File: config.mk
export PLATFORM = ihp-sg13g2
export DESIGN_NAME = keypad_scan_fsm
export DESIGN_NICKNAME = d
export VERILOG_FILES = /design/src/rtl/keypad_scan_fsm.sv
export SDC_FILE = /design/constraint.sdc
export NUM_CORES = 1
export LEC_CHECK = 0
export BUFFER_PORTS_ARGS = -buffer_cell sg13g2_buf_4
export CORE_ASPECT_RATIO = 1.25
export CORE_MARGIN = 22
export CORE_UTILIZATION = 53
export CTS_CLUSTER_DIAMETER = 60
export DETAILED_ROUTE_END_ITERATION = 6
export HOLD_SLACK_MARGIN = 0.02
export PLACE_DENSITY_LB_ADDON = 0.12
export SLEW_MARGIN = 10
export SYNTH_ARGS = -nofsm -noshare
export SYNTH_HDL_FRONTEND = slang
export SYNTH_SLANG_ARGS = --single-unit
File: constraint.sdc
create_clock -name clk -period 1.6 [get_ports clk]
set_input_delay 0.32 -clock clk [delete_from_list [all_inputs] [get_ports clk]]
set_output_delay 0.32 -clock clk [all_outputs]
set_load 0.005 [all_outputs]
File: src/rtl/keypad_scan_fsm.sv
// 4x4 keypad scanner: rotates one-cold row drive, synchronizes and debounces columns, keeps a two-deep key history.
// Optional auto-repeat while a key is held is enabled by defining KEYPAD_REPEAT_EN.
module keypad_scan_fsm #(
  parameter int unsigned SCAN_CYCLES     = 24000,
  parameter int unsigned DEBOUNCE_CYCLES = 480000,
  parameter int unsigned REPEAT_CYCLES   = 12000000
) (
  input  logic       clk,
  input  logic       reset,
  input  logic [3:0] keypad_column,
  output logic [3:0] keypad_row,
  output logic [7:0] most_recent_key,
  output logic [7:0] second_most_recent_key,
  output logic       key_pressed
);

  localparam int unsigned MAX_SD  = (SCAN_CYCLES > DEBOUNCE_CYCLES) ? SCAN_CYCLES : DEBOUNCE_CYCLES;
  localparam int unsigned CNT_MAX = (MAX_SD > REPEAT_CYCLES) ? MAX_SD : REPEAT_CYCLES;
  localparam int unsigned CNT_W   = $clog2(CNT_MAX + 1);

  typedef enum logic [1:0] {
    SCAN,
    PRESS_DEBOUNCE,
    HELD,
    RELEASE_DEBOUNCE
  } state_e;

  state_e             state_q, state_d;
  logic [CNT_W-1:0]   cnt_q, cnt_d;
  logic [3:0]         row_q, row_d;
  logic [7:0]         cand_q, cand_d;
  logic [7:0]         most_q, most_d;
  logic [7:0]         second_q, second_d;
  logic               pulse_q, pulse_d;
  logic [3:0]         sync1_q, col_s_q;
`ifdef KEYPAD_REPEAT_EN
  logic [CNT_W-1:0]   rpt_q, rpt_d;
`endif

  logic [3:0] row_next;
  assign row_next = {row_q[2:0], row_q[3]};

  // State, counters, history and the two-flop column synchronizer
  always_ff @(posedge clk or posedge reset) begin
    if (reset) begin
      state_q  <= SCAN;
      cnt_q    <= '0;
      row_q    <= 4'b1110;
      cand_q   <= 8'h00;
      most_q   <= 8'h00;
      second_q <= 8'h00;
      pulse_q  <= 1'b0;
      sync1_q  <= 4'b1111;
      col_s_q  <= 4'b1111;
`ifdef KEYPAD_REPEAT_EN
      rpt_q    <= '0;
`endif
    end else begin
      state_q  <= state_d;
      cnt_q    <= cnt_d;
      row_q    <= row_d;
      cand_q   <= cand_d;
      most_q   <= most_d;
      second_q <= second_d;
      pulse_q  <= pulse_d;
      sync1_q  <= keypad_column;
      col_s_q  <= sync1_q;
`ifdef KEYPAD_REPEAT_EN
      rpt_q    <= rpt_d;
`endif
    end
  end

  // Next-state logic; every state change clears the dwell/debounce counter
  always_comb begin
    state_d  = state_q;
    cnt_d    = cnt_q + CNT_W'(1);
    row_d    = row_q;
    cand_d   = cand_q;
    most_d   = most_q;
    second_d = second_q;
    pulse_d  = 1'b0;
`ifdef KEYPAD_REPEAT_EN
    rpt_d    = '0;
`endif

    unique case (state_q)
      SCAN: begin
        if (cnt_q == CNT_W'(SCAN_CYCLES - 1)) begin
          cnt_d = '0;
          if ($onehot(~col_s_q)) begin
            cand_d  = {~row_q, ~col_s_q};
            state_d = PRESS_DEBOUNCE;
          end else begin
            row_d = row_next;
          end
        end
      end

      PRESS_DEBOUNCE: begin
        if (col_s_q != ~cand_q[3:0]) begin
          cnt_d   = '0;
          row_d   = row_next;
          state_d = SCAN;
        end else if (cnt_q == CNT_W'(DEBOUNCE_CYCLES - 1)) begin
          cnt_d    = '0;
          second_d = most_q;
          most_d   = cand_q;
          pulse_d  = 1'b1;
          state_d  = HELD;
        end
      end

      HELD: begin
        cnt_d = '0;
        if (col_s_q == 4'b1111) begin
          state_d = RELEASE_DEBOUNCE;
        end
`ifdef KEYPAD_REPEAT_EN
        else if (rpt_q == CNT_W'(REPEAT_CYCLES - 1)) begin
          second_d = most_q;
          most_d   = cand_q;
          pulse_d  = 1'b1;
        end else begin
          rpt_d = rpt_q + CNT_W'(1);
        end
`endif
      end

      RELEASE_DEBOUNCE: begin
        if (col_s_q != 4'b1111) begin
          cnt_d   = '0;
          state_d = HELD;
        end else if (cnt_q == CNT_W'(DEBOUNCE_CYCLES - 1)) begin
          cnt_d   = '0;
          row_d   = row_next;
          state_d = SCAN;
        end
      end

      default: begin
        cnt_d   = '0;
        state_d = SCAN;
      end
    endcase
  end

  assign keypad_row             = row_q;
  assign most_recent_key        = most_q;
  assign second_most_recent_key = second_q;
  assign key_pressed            = pulse_q;

endmodule
== Word-level counts from Yosys, hierarchy flattened ==
Cells that the tools add are included.

* Add/subtract/negate cells: 4
* Equal/unequal tests: 18
* Multiplexer cells: 22
* Bitwise operators: 4
* Reduce and logical (&&, ||, !) cells: 6

{| class="wikitable"
|+ Operators by type and width
! kind !! count
|-
| 24-bit two-way mux || 4
|-
| 24-bit one-hot mux with 4 select lines || 1
|-
| 24-bit by 1-bit adder with 24-bit output (second input constant) || 1
|-
| 24-bit by 15-bit equality test with 1-bit output (second input constant) || 1
|-
| 24-bit by 19-bit equality test with 1-bit output (second input constant) || 1
|-
| 4-bit two-way mux || 5
|-
| 2-bit two-way mux || 7
|-
| 2-bit != test (second input constant) || 7
|-
| 4-bit inverter || 3
|-
| 4-bit one-hot mux with 3 select lines || 1
|-
| 2-bit one-hot mux with 4 select lines || 1
|-
| 3-bit != test (second input constant) || 2
|-
| 3-bit AND reduction || 2
|-
| 6-bit AND reduction || 1
|-
| 5-bit AND reduction || 1
|-
| 1-bit by 1-bit adder with 2-bit output || 2
|-
| 2-bit equality test (second input constant) || 2
|-
| 4-bit equality test (second input constant) || 1
|-
| 4-bit != test || 1
|-
| 4-bit != test (second input constant) || 1
|-
| 2-bit by 2-bit adder with 3-bit output || 1
|-
| 3-bit by 1-bit equality test with 1-bit output (second input constant) || 1
|-
| 1-bit two-way mux || 3
|-
| 3-bit nonzero test || 1
|-
| 3 further kinds || 3
|}

* Register bits: 63
* Bits of input ports: 6
* Logic and storage cells: 63

== Logic depth before layout (Yosys ltp) ==
Gate-level depths: netlist of run 1.

* Word-level depth: 7
* Depth in mapped cells: 8
* Gate-level depth less buffers: 5

== Worst setup path before layout of run 1 ==
Ideal clock, no wire load.

* Path type: reg-to-reg
* Start point: reg cnt_q[0]
* End point: reg row_q[2] (netlist: keypad_row[2])
* Library setup time: 0.122 ns
* Data arrival time: 1.294 ns
* Slack: 0.185 ns
* Stages on the path, launching flop included: 7
* Clock period less this slack: 1.415 ns
* Cell sequence: dfrbpq_1 nand4_1 nor2_1 nand4_1 buf_4 a221oi_1 mux2_1

* Word-level cells in the longest chain between the ends: 3
* Elaborated cells between the ends (all ways): 5
* Classes of those cells: 4 x eq/ne; 1 x reduce/logical

{| class="wikitable"
|+ RTL lines
! what !! RTL line !! text
|-
| from (decl) || 29 || <nowiki>logic [CNT_W-1:0] cnt_q, cnt_d;</nowiki>
|-
| from (signal assigned) || 60 || <nowiki>cnt_q <= cnt_d;</nowiki>
|-
| 24-bit by 19-bit equality test with 1-bit output or 24-bit by 15-bit equality test with 1-bit output (tied branches) || 134, 89 ||
|-
| 2-bit != test (no line) || - ||
|-
| 6-bit AND reduction (no line) * || - ||
|-
| to (signal assigned) || 61 || <nowiki>row_q <= row_d;</nowiki>
|-
| to (decl) || 30 || <nowiki>logic [3:0] row_q, row_d;</nowiki>
|}

Mark *: on every way between the ends. The rest lies on a longest branch, timed or not.
A chain may end at the register's enable or synchronous reset.

== Final worst setup path of run 1 ==
* Start point: reg cnt_q[22]
* End point: reg most_q[3] (netlist: most_recent_key[3])

* Word-level cells in the longest chain between the ends: 2

{| class="wikitable"
|+ RTL lines
! what !! RTL line !! text
|-
| 24-bit by 19-bit equality test with 1-bit output || 105 || <nowiki>end else if (cnt_q == CNT_W'(DEBOUNCE_CYCLES - 1)) begin</nowiki>
|-
| 3-bit AND reduction (no line) || - ||
|-
| to (signal assigned) || 63 || <nowiki>most_q <= most_d;</nowiki>
|-
| to (decl) || 32 || <nowiki>logic [7:0] most_q, most_d;</nowiki>
|}

No other way between the ends.

==> results.txt, run 1 <==
----------------------------------------------------
[STA]
  Unrepaired setup endpoints after global routing ... false
  Final hold vios ... 0
  Pins over their fanout limit ... 1
  Final min period ... approximately 1.5 ns
  Fin. max-slew vios ... 0
  Actual transition at the worst max-transition pin ... about 0.32 ns
  Upper clock frequency limit ... slightly below 700 MHz
  Crit share post-route ... 92.09%
  Setup clock skew after layout ... between 0.003 and 0.004 ns
  Final setup violating endpoints ... 0
  Worst-case headroom to the max-slew limit ... between 80 and 90%
  Final setup TNS ... 0 ns

[Finish]
  Number of antenna cells inserted ... 0
  Area grow syn2layout ... 16.29%
  Number of nets in the layout ... 337
  Layout cell share with drive strength beyond 1 ... 18.79%

[Synth]
  Synth Net Count ... about 270
  Sequential-to-total area share from yosys stat ... roughly 58%
  Combined area of all synthesized cells ... ~5400 um2
  Synth Register Bits ... between 60 and 70
  Library cells used by synthesis ... 30
  Mean post-synth cell area ... between 20 and 25 um2
  Number of instances in the synthesized netlist ... ~270
  Yosys warning total ... 1
  Commonest register cell after synthesis ... sg13g2_dfrbpq_1
  Mux share of post-synthesis cell area ... between 9 and 10%
  Xor/xnor cell area share of the yosys netlist ... ~5.7%
  Synthesized-area fraction occupied by ao, oa, aoi and oai cells ... about 6.3%
  Main combinational cell family by area after synthesis ... simple AND/OR/NAND/NOR gates
  Post-synthesis simple-gate area fraction ... 16.09%

[Place]
  Count of input and output buffers ... 26
  HPWL after detailed placement ... slightly below 6000 um
  Final GP Congestion ... ~0.49

[Critical path]
  Critical Path Source Type ... flop
  Length in cells of the worst reg-to-reg path ... 7
  Critical path endpoint ... most_recent_key[3]$_DFFE_PP0P_
  CP Data Required Time ... roughly 1.8 ns
  Setup crit end kind ... flop
  Capture point of the worst reg-to-reg path ... most_recent_key[3]$_DFFE_PP0P_
  Slack of the worst reg-to-reg path ... approximately 0.13 ns
  Startpoint of the most critical register-to-register path ... cnt_q[22]$_DFF_PP0_
  Worst Setup Path Type ... reg -> reg
  Startpoint of the worst setup timing path ... cnt_q[22]$_DFF_PP0_
  Data arrival at the endpoint of the critical path ... ~1.7 ns
  Largest fanout of any net on the critical path ... 8

[Status]
  Outcome ... finished, violations left
  Violations in the final reports ... max-fanout violations

[Power]
  Power Total ... approximately 3.3 mW
  Maximum VDD drop ... about 4.6 mV
  Leakage power total ... 266.0 nW
  Areal power density over the cells ... about 540 nW/um2

[Drt]
  Detail Route Metal3 WL ... ~3200 um
  Routed Metal4 length ... around 140 um
  DR vias/cell ... around 6
  Starting DRT DRC Count ... about 90
  WL Metal2 ... between 4000 and 5000 um
  Average detailed-routed wire length per instance ... around 23 um
  Remaining antenna violation count after routing ... 0
  Via count ... between 2,000 and 2,500
  Drt drc ... 0
  Initial DRT Pass Iterations ... 4
  Wire length reported by the detailed router ... about 7700 um

[CTS]
  CTS sink count ... 63
  CTS root buffer ... sg13g2_buf_4
  CTS H-tree depth ... 4
  Worst-path clk slew ... roughly 0.030 ns
  Number of buffers inserted during clock tree synthesis ... 17
  CTS tree ... done
  Longest Clk Path Bufs ... 2
  Clock insertion delay at the later pin of the skew report ... 0.33 ns

[Die]
  Standard-cell rows ... 29
  Core area ... about 10000 um2
  Total number of tap cells ... 0
  Starting utilization of the core area ... a little over half
  Chip width ... about 130 um
  I/O pin count ... 27
  DIE AREA ... 20,940 um2
  Overall die height ... between 150 and 200 um

[GRT]
  Pin count of the biggest net entering global routing ... 17
  Remaining Overflow, GRT ... 0
  Vias in the first global route ... 2,093
  Wire length of the first global-routing pass ... ~13,000 um
  Number of antenna violations at the first check in global routing ... 0
  GRT Overall Usage ... between 5 and 6%

[Hold path]
  Count of cells along the worst hold path ... 2
  Class of the worst hold path ... in -> reg

[Run]
  Count of maximum capacitance violations ... 0

----------------------------------------------------
[synthesized netlist by cell type (3+ instances only)]
| master | number | share of area, % |
|---|---|---|
| sg13g2_nor3_1 | 4 | 0.68 |
| sg13g2_buf_1 | 6 | 0.81 |
| sg13g2_and4_1 | 4 | 1.1 |
| sg13g2_xor2_1 | 10 | 2.7 |
| sg13g2_nand4_1 | 9 | 1.8 |
| sg13g2_mux2_1 | 21 | 7.1 |
| sg13g2_a21oi_1 | 9 | 1.5 |
| sg13g2_or3_1 | 7 | 1.7 |
| sg13g2_nand2b_1 | 3 | 0.51 |
| sg13g2_nor4_1 | 3 | 0.61 |
| sg13g2_o21ai_1 | 18 | 3.0 |
| sg13g2_nand2_1 | 19 | 2.6 |
| sg13g2_dfrbpq_1 | 63 | 58 |
| sg13g2_xnor2_1 | 11 | 3.0 |
| sg13g2_nand3_1 | 7 | 1.2 |
| sg13g2_mux2_2 | 7 | 2.6 |
| sg13g2_nor2_1 | 26 | 3.5 |
| sg13g2_inv_1 | 17 | 1.7 |
| sg13g2_a221oi_1 | 5 | 1.4 |
[where the power goes]
part	internal, mW	switching (mW)	total (mW)
clock network	0.753	0.412	1.17
logic	0.0179	0.0309	0.0489
registers	2.12	0.00651	2.13
total	2.89	0.450	3.34
[kinds of logic (layout without fill, tap and decap cells)]
kind of cell / after synthesis / count (layout)
muxes: 28 / 28
AOI/OAI and AO/OA: 34 / 34
xor gates and xnor gates: 21 / 21
buffers and inverters: 28 / 92
and+or+nand+nor: 92 / 92
DFF: 63 / 63
[cells in the final DEF (no fill, tap or decap)]
cell type        Yosys  final
sg13g2_a21oi_1       9      9
sg13g2_a221oi_1      5      5
sg13g2_a22oi_1       2      2
sg13g2_and2_1        2      2
sg13g2_and3_1        1      1
sg13g2_and4_1        4      4
sg13g2_buf_1         6     22
sg13g2_buf_2         1      8
sg13g2_buf_4         2     28
sg13g2_buf_8         1     16
sg13g2_dfrbpq_1     63     63
sg13g2_inv_1        17     17
sg13g2_inv_2         0      1
sg13g2_mux2_1       21     21
sg13g2_mux2_2        7      7
sg13g2_nand2_1      19     19
sg13g2_nand2b_1      3      3
sg13g2_nand3_1       7      7
sg13g2_nand4_1       9      9
sg13g2_nor2_1       26     26
sg13g2_nor2b_1       1      1
sg13g2_nor3_1        4      4
sg13g2_nor4_1        3      3
sg13g2_nor4_2        2      2
sg13g2_o21ai_1      18     18
sg13g2_or2_1         2      2
sg13g2_or3_1         7      7
sg13g2_or4_1         2      2
sg13g2_xnor2_1      11     11
sg13g2_xor2_1       10     10
[critical path, cell delays in order (launching register included)]
cell and delay [ns]:
sg13g2_dfrbpq_1 0.19, sg13g2_or2_1 0.13, sg13g2_nor4_1 0.20, sg13g2_nand4_1 0.15
sg13g2_buf_2 0.14, sg13g2_or4_1 0.23, sg13g2_buf_2 0.15, sg13g2_mux2_2 0.16
[metrics by stage]
stage / cell area, um2 / worst slack [ns] / utilization (%) / instances / hold WS [ns]
finish: 6229 / 0.1266 / 63.30 / 330 / 0.1095
global route: 6229 / 0.01606 / 63.30 / 330 / 0.07394
CTS: 6198 / 0.05949 / 62.99 / 327 / 0.09298
detailed placement: 5801 / 0.08002 / 58.95 / 309 / 0.1845
global placement: 5801 / 0.06575 / 58.95 / 309 / 0.1843
floorplan: 5358 / 0.1846 / - / 266 / 0.1836
[final cells by class]
| class | instances | area, um2 |
|---|---|---|
| fillers | 489 | 3611 |
| flip-flops and latches | 63 | 3086 |
| multi-input cells | 175 | 2027 |
| repair buffers | 57 | 624.2 |
| clock buffers | 17 | 391.9 |
| inverters | 17 | 94.35 |
| clock inverters | 1 | 5.443 |
[layer usage]
layer / part of all wire [%] / global-route usage (%)
Metal2: 56 / 15.19
Metal3: 42 / 8.464
Metal4: 1.8 / 0
Metal5: 0.21 / 0
[flip-flops by register name, indices dropped and copies added, names as in the netlist]
register,flops
cnt_q,24
cand_q,8
most_recent_key,8
second_most_recent_key,8
col_s_q,4
keypad_row,4
sync1_q,4
state_q,2
key_pressed,1
[worst min path at each step]
stage,endpoint,from,slack [ns]
final,sync1_q[0]$_DFF_PP1_,keypad_column[0],0.11
after floorplan,col_s_q[0]$_DFF_PP1_,sync1_q[0]$_DFF_PP1_,0.18
after CTS,sync1_q[3]$_DFF_PP1_,keypad_column[3],0.09
after global placement,col_s_q[3]$_DFF_PP1_,sync1_q[3]$_DFF_PP1_,0.18
after global routing,sync1_q[0]$_DFF_PP1_,keypad_column[0],0.07
after detailed placement,col_s_q[0]$_DFF_PP1_,sync1_q[0]$_DFF_PP1_,0.18
[timing repair]
action / CTS / global route
gates resized for setup: 0 / 1
setup buffers: 0 / 3
hold buffers: 0 / 0
setup endpoints to repair: 0 / 9
Note: power is estimated with default switching activity, not from simulation.
==> inputs of run 2 (changes only) <==
Settings changed: CTS_BUF_LIST set to sg13g2_buf_4 sg13g2_buf_8 sg13g2_buf_16.
==> run 2 against run 1 <==
Against the previous run: the run still ends with max-fanout violations unresolved; clock power is 76% higher; worst hold slack worse by 0.0021 ns; utilization rose by 4.2 points; fmax shrank 1.1%; critical endpoint is now keypad_row[3]$_DFFE_PP1P_.
==> results.txt, run 2 (synthesized netlist as in run 1, its figures left out) <==
----------------------------------------------------
[STA]
  Worst-case headroom to the max-slew limit ... 87.12% (-0.27 points)
  Actual transition at the worst max-transition pin ... 0.3230 ns (+0.006886 ns)
  Final setup TNS ... 0 ns (unchanged)
  Fin. max-slew vios ... 0 (unchanged)
  Final hold vios ... 0 (unchanged)
  Crit share post-route ... 93.09% (+1.0 points)
  Upper clock frequency limit ... 671.4 MHz (-1.1%)
  Final setup violating endpoints ... 0 (unchanged)
  Pins over their fanout limit ... 1 (unchanged)
  Unrepaired setup endpoints after global routing ... false
  Setup clock skew after layout ... 0.006191 ns (+0.002484 ns)
  Final min period ... 1.489 ns (+0.01609 ns)

[Drt]
  Wire length reported by the detailed router ... 8077 um (+4.5%)
  Average detailed-routed wire length per instance ... 24.18 um (+3.2%)
  Drt drc ... 0 (unchanged)
  Initial DRT Pass Iterations ... 4 (unchanged)
  Remaining antenna violation count after routing ... 0 (unchanged)
  DR vias/cell ... 6.147 (+0.92%)
  Via count ... 2,053 (+2.1%)
  Starting DRT DRC Count ... 145 (+63%)

[Finish]
  Number of nets in the layout ... 341 (+1.2%)
  Count of filler cells inserted in the layout ... 452 (-7.6%)
  Most flops, register ... cnt_q
  Most common cell after layout, fill and taps aside ... sg13g2_dfrbpq_1
  Number of antenna cells inserted ... 0 (unchanged)
  Final cell count without fillers ... 334 (+1.2%)
  Max FFs per register ... 24 (unchanged)
  Leading cell types in the layout, fill and taps excluded ... sg13g2_dfrbpq_1 (63), sg13g2_buf_4 (28), sg13g2_nor2_1 (26)
  Final design utilization ... 67.51% (+4.2 points)
  Area grow syn2layout ... 24.02%
  Layout cell share with drive strength beyond 1 ... 18.56% (-0.23 points)

[CTS]
  CTS H-tree depth ... 4 (unchanged)
  CTS sink count ... 63 (unchanged)
  CTS tree ... done
  CTS root buffer ... sg13g2_buf_4
  Longest Clk Path Bufs ... 2 (unchanged)
  Worst-path clk slew ... 0.03 ns (about the same)
  Number of buffers inserted during clock tree synthesis ... 17 (unchanged)
  Clock insertion delay at the later pin of the skew report ... 0.45 ns (+0.12 ns)

[GRT]
  Vias in the first global route ... 2,129 (+1.7%)
  GRT Overall Usage ... 5.906% (+0.21 points)
  Global-route layer with the greatest usage ... Metal2
  Pin count of the biggest net entering global routing ... 17 (unchanged)
  Wire length of the first global-routing pass ... 13,410 um (+4.0%)
  Remaining Overflow, GRT ... 0 (unchanged)
  Metal3 global-route usage ... 8.020% (-0.44 points)
  Number of antenna violations at the first check in global routing ... 0 (unchanged)
  Metal4 demand-to-capacity share in global routing ... 0% (unchanged)
  Global routing Metal2 resource utilization ... 16.77% (+1.6 points)

[Die]
  Total number of tap cells ... 0 (unchanged)
  Overall die height ... 156.4 um (unchanged)
  Starting utilization of the core area ... 54.43% (unchanged)
  Chip width ... 133.9 um (unchanged)
  Standard-cell rows ... 29 (unchanged)
  I/O pin count ... 27 (unchanged)
  DIE AREA ... 20,940 um2 (unchanged)
  Core area ... 9839 um2 (unchanged)

[Power]
  Int Pwr ... 3.669 mW (+27%)
  Leakage power total ... 253.0 nW (-4.9%)
  Maximum VDD drop ... 5.570 mV (+21%)
  Sw frac ... 13.43% (-0.018 points)
  Power Total ... 4.238 mW (+27%)
  Portion of total power attributed to the clock network ... 48.5% (+14 points)
  Proportion of power drawn by flip-flops and latches ... 50.2% (-14 points)
  Sw power ... 569.2 uW (+27%)
  Combinational share of power ... 1.3% (-0.2 points)
  Areal power density over the cells ... 638.0 nW/um2 (+19%)

[Place]
  HPWL after detailed placement ... 5838 um (unchanged)
  Final GP Congestion ... 0.4940 (unchanged)
  Count of input and output buffers ... 26 (unchanged)
  Cell count after placement ... 309 (unchanged)

[Run]
  Count of maximum capacitance violations ... 0 (unchanged)

[Critical path]
  Critical Path Source Type ... flop
  Setup crit end kind ... flop
  Worst Setup Path Type ... reg -> reg
  Largest fanout of any net on the critical path ... 5 (-3)
  CP Data Required Time ... 1.94 ns (+0.13 ns)
  Data arrival at the endpoint of the critical path ... 1.83 ns (+0.15 ns)

[Status]
  Violations in the final reports ... max-fanout violations
  Outcome ... finished, violations left

[Hold path]
  Class of the worst hold path ... in -> async

----------------------------------------------------
[run 2: cell types whose count changed in the layout (fill, tap and decap cells not counted), sizes merged]
cell         delta
dlygate4sd3     +4
[run 2: routing by layer]
metal   routed length, um  up-vias
Metal1                  -     1121
Metal2               4658      900
Metal3               3240       30
Metal4                174        2
Metal5                  3        -
[run 2: area by class of cell]
cell class,instances,area (um2),area share [%]
sequential,63,3086,46.46
clock inverter,1,5.443,0.08194
inverter,17,94.35,1.420
clock buffer,17,740.3,11.14
timing repair buffer,61,689.5,10.38
multi-input combinational,175,2027,30.51
[run 2: final timing paths]
path                       slack (ns)                   endpoint            startpoint  cells past startpoint
hold / removal                   0.11       col_s_q[1]$_DFF_PP1_                 reset                      2
max in group asynchronous        1.02      cand_q[4]$_DFFE_PP0P_                 reset                      4
setup reg to reg                 0.11  keypad_row[3]$_DFFE_PP1P_    cnt_q[1]$_DFF_PP0_                      7
min in group clk                 0.19       col_s_q[3]$_DFF_PP1_  sync1_q[3]$_DFF_PP1_                      0
hold reg to reg                  0.19       col_s_q[3]$_DFF_PP1_  sync1_q[3]$_DFF_PP1_                      0
setup / recovery                 0.11  keypad_row[3]$_DFFE_PP1P_    cnt_q[1]$_DFF_PP0_                      7
[run 2: power by group through the flow]
stage	registers, mW	clock network (mW)	logic (mW)
after detailed placement	2.15	0	0.0492
after CTS	2.13	2.09	0.0555
after global placement	2.15	0	0.0482
after global routing	2.13	2.16	0.0615
after floorplan	2.14	0	0.0331
final	2.13	2.06	0.0554
[run 2: what timing repair did]
item	4_1_cts	5_1_grt
setup endpoints to repair	0	9
setup buffers	0	3
resized for setup	0	1
endpoints found under the hold margin	4	0
hold buffers	4	0
[run 2: through the flow]
stage,setup WS [ns],hold WS [ns],cell area (um2)
final,0.1105,0.1074,6643
after global routing,0.01018,0.09397,6643
after CTS,0.06260,0.09735,6612
after detailed placement,0.08002,0.1845,5801
after global placement,0.06575,0.1843,5801
after floorplan,0.1846,0.1836,5358
[run 2: worst max-delay path: stages (launching register included)]
cell             delay (ns)
sg13g2_dfrbpq_1        0.24
sg13g2_nand4_1         0.18
sg13g2_buf_1           0.15
sg13g2_nor4_2          0.17
sg13g2_nand4_1         0.15
sg13g2_a221oi_1        0.18
sg13g2_buf_2           0.15
sg13g2_mux2_1          0.17
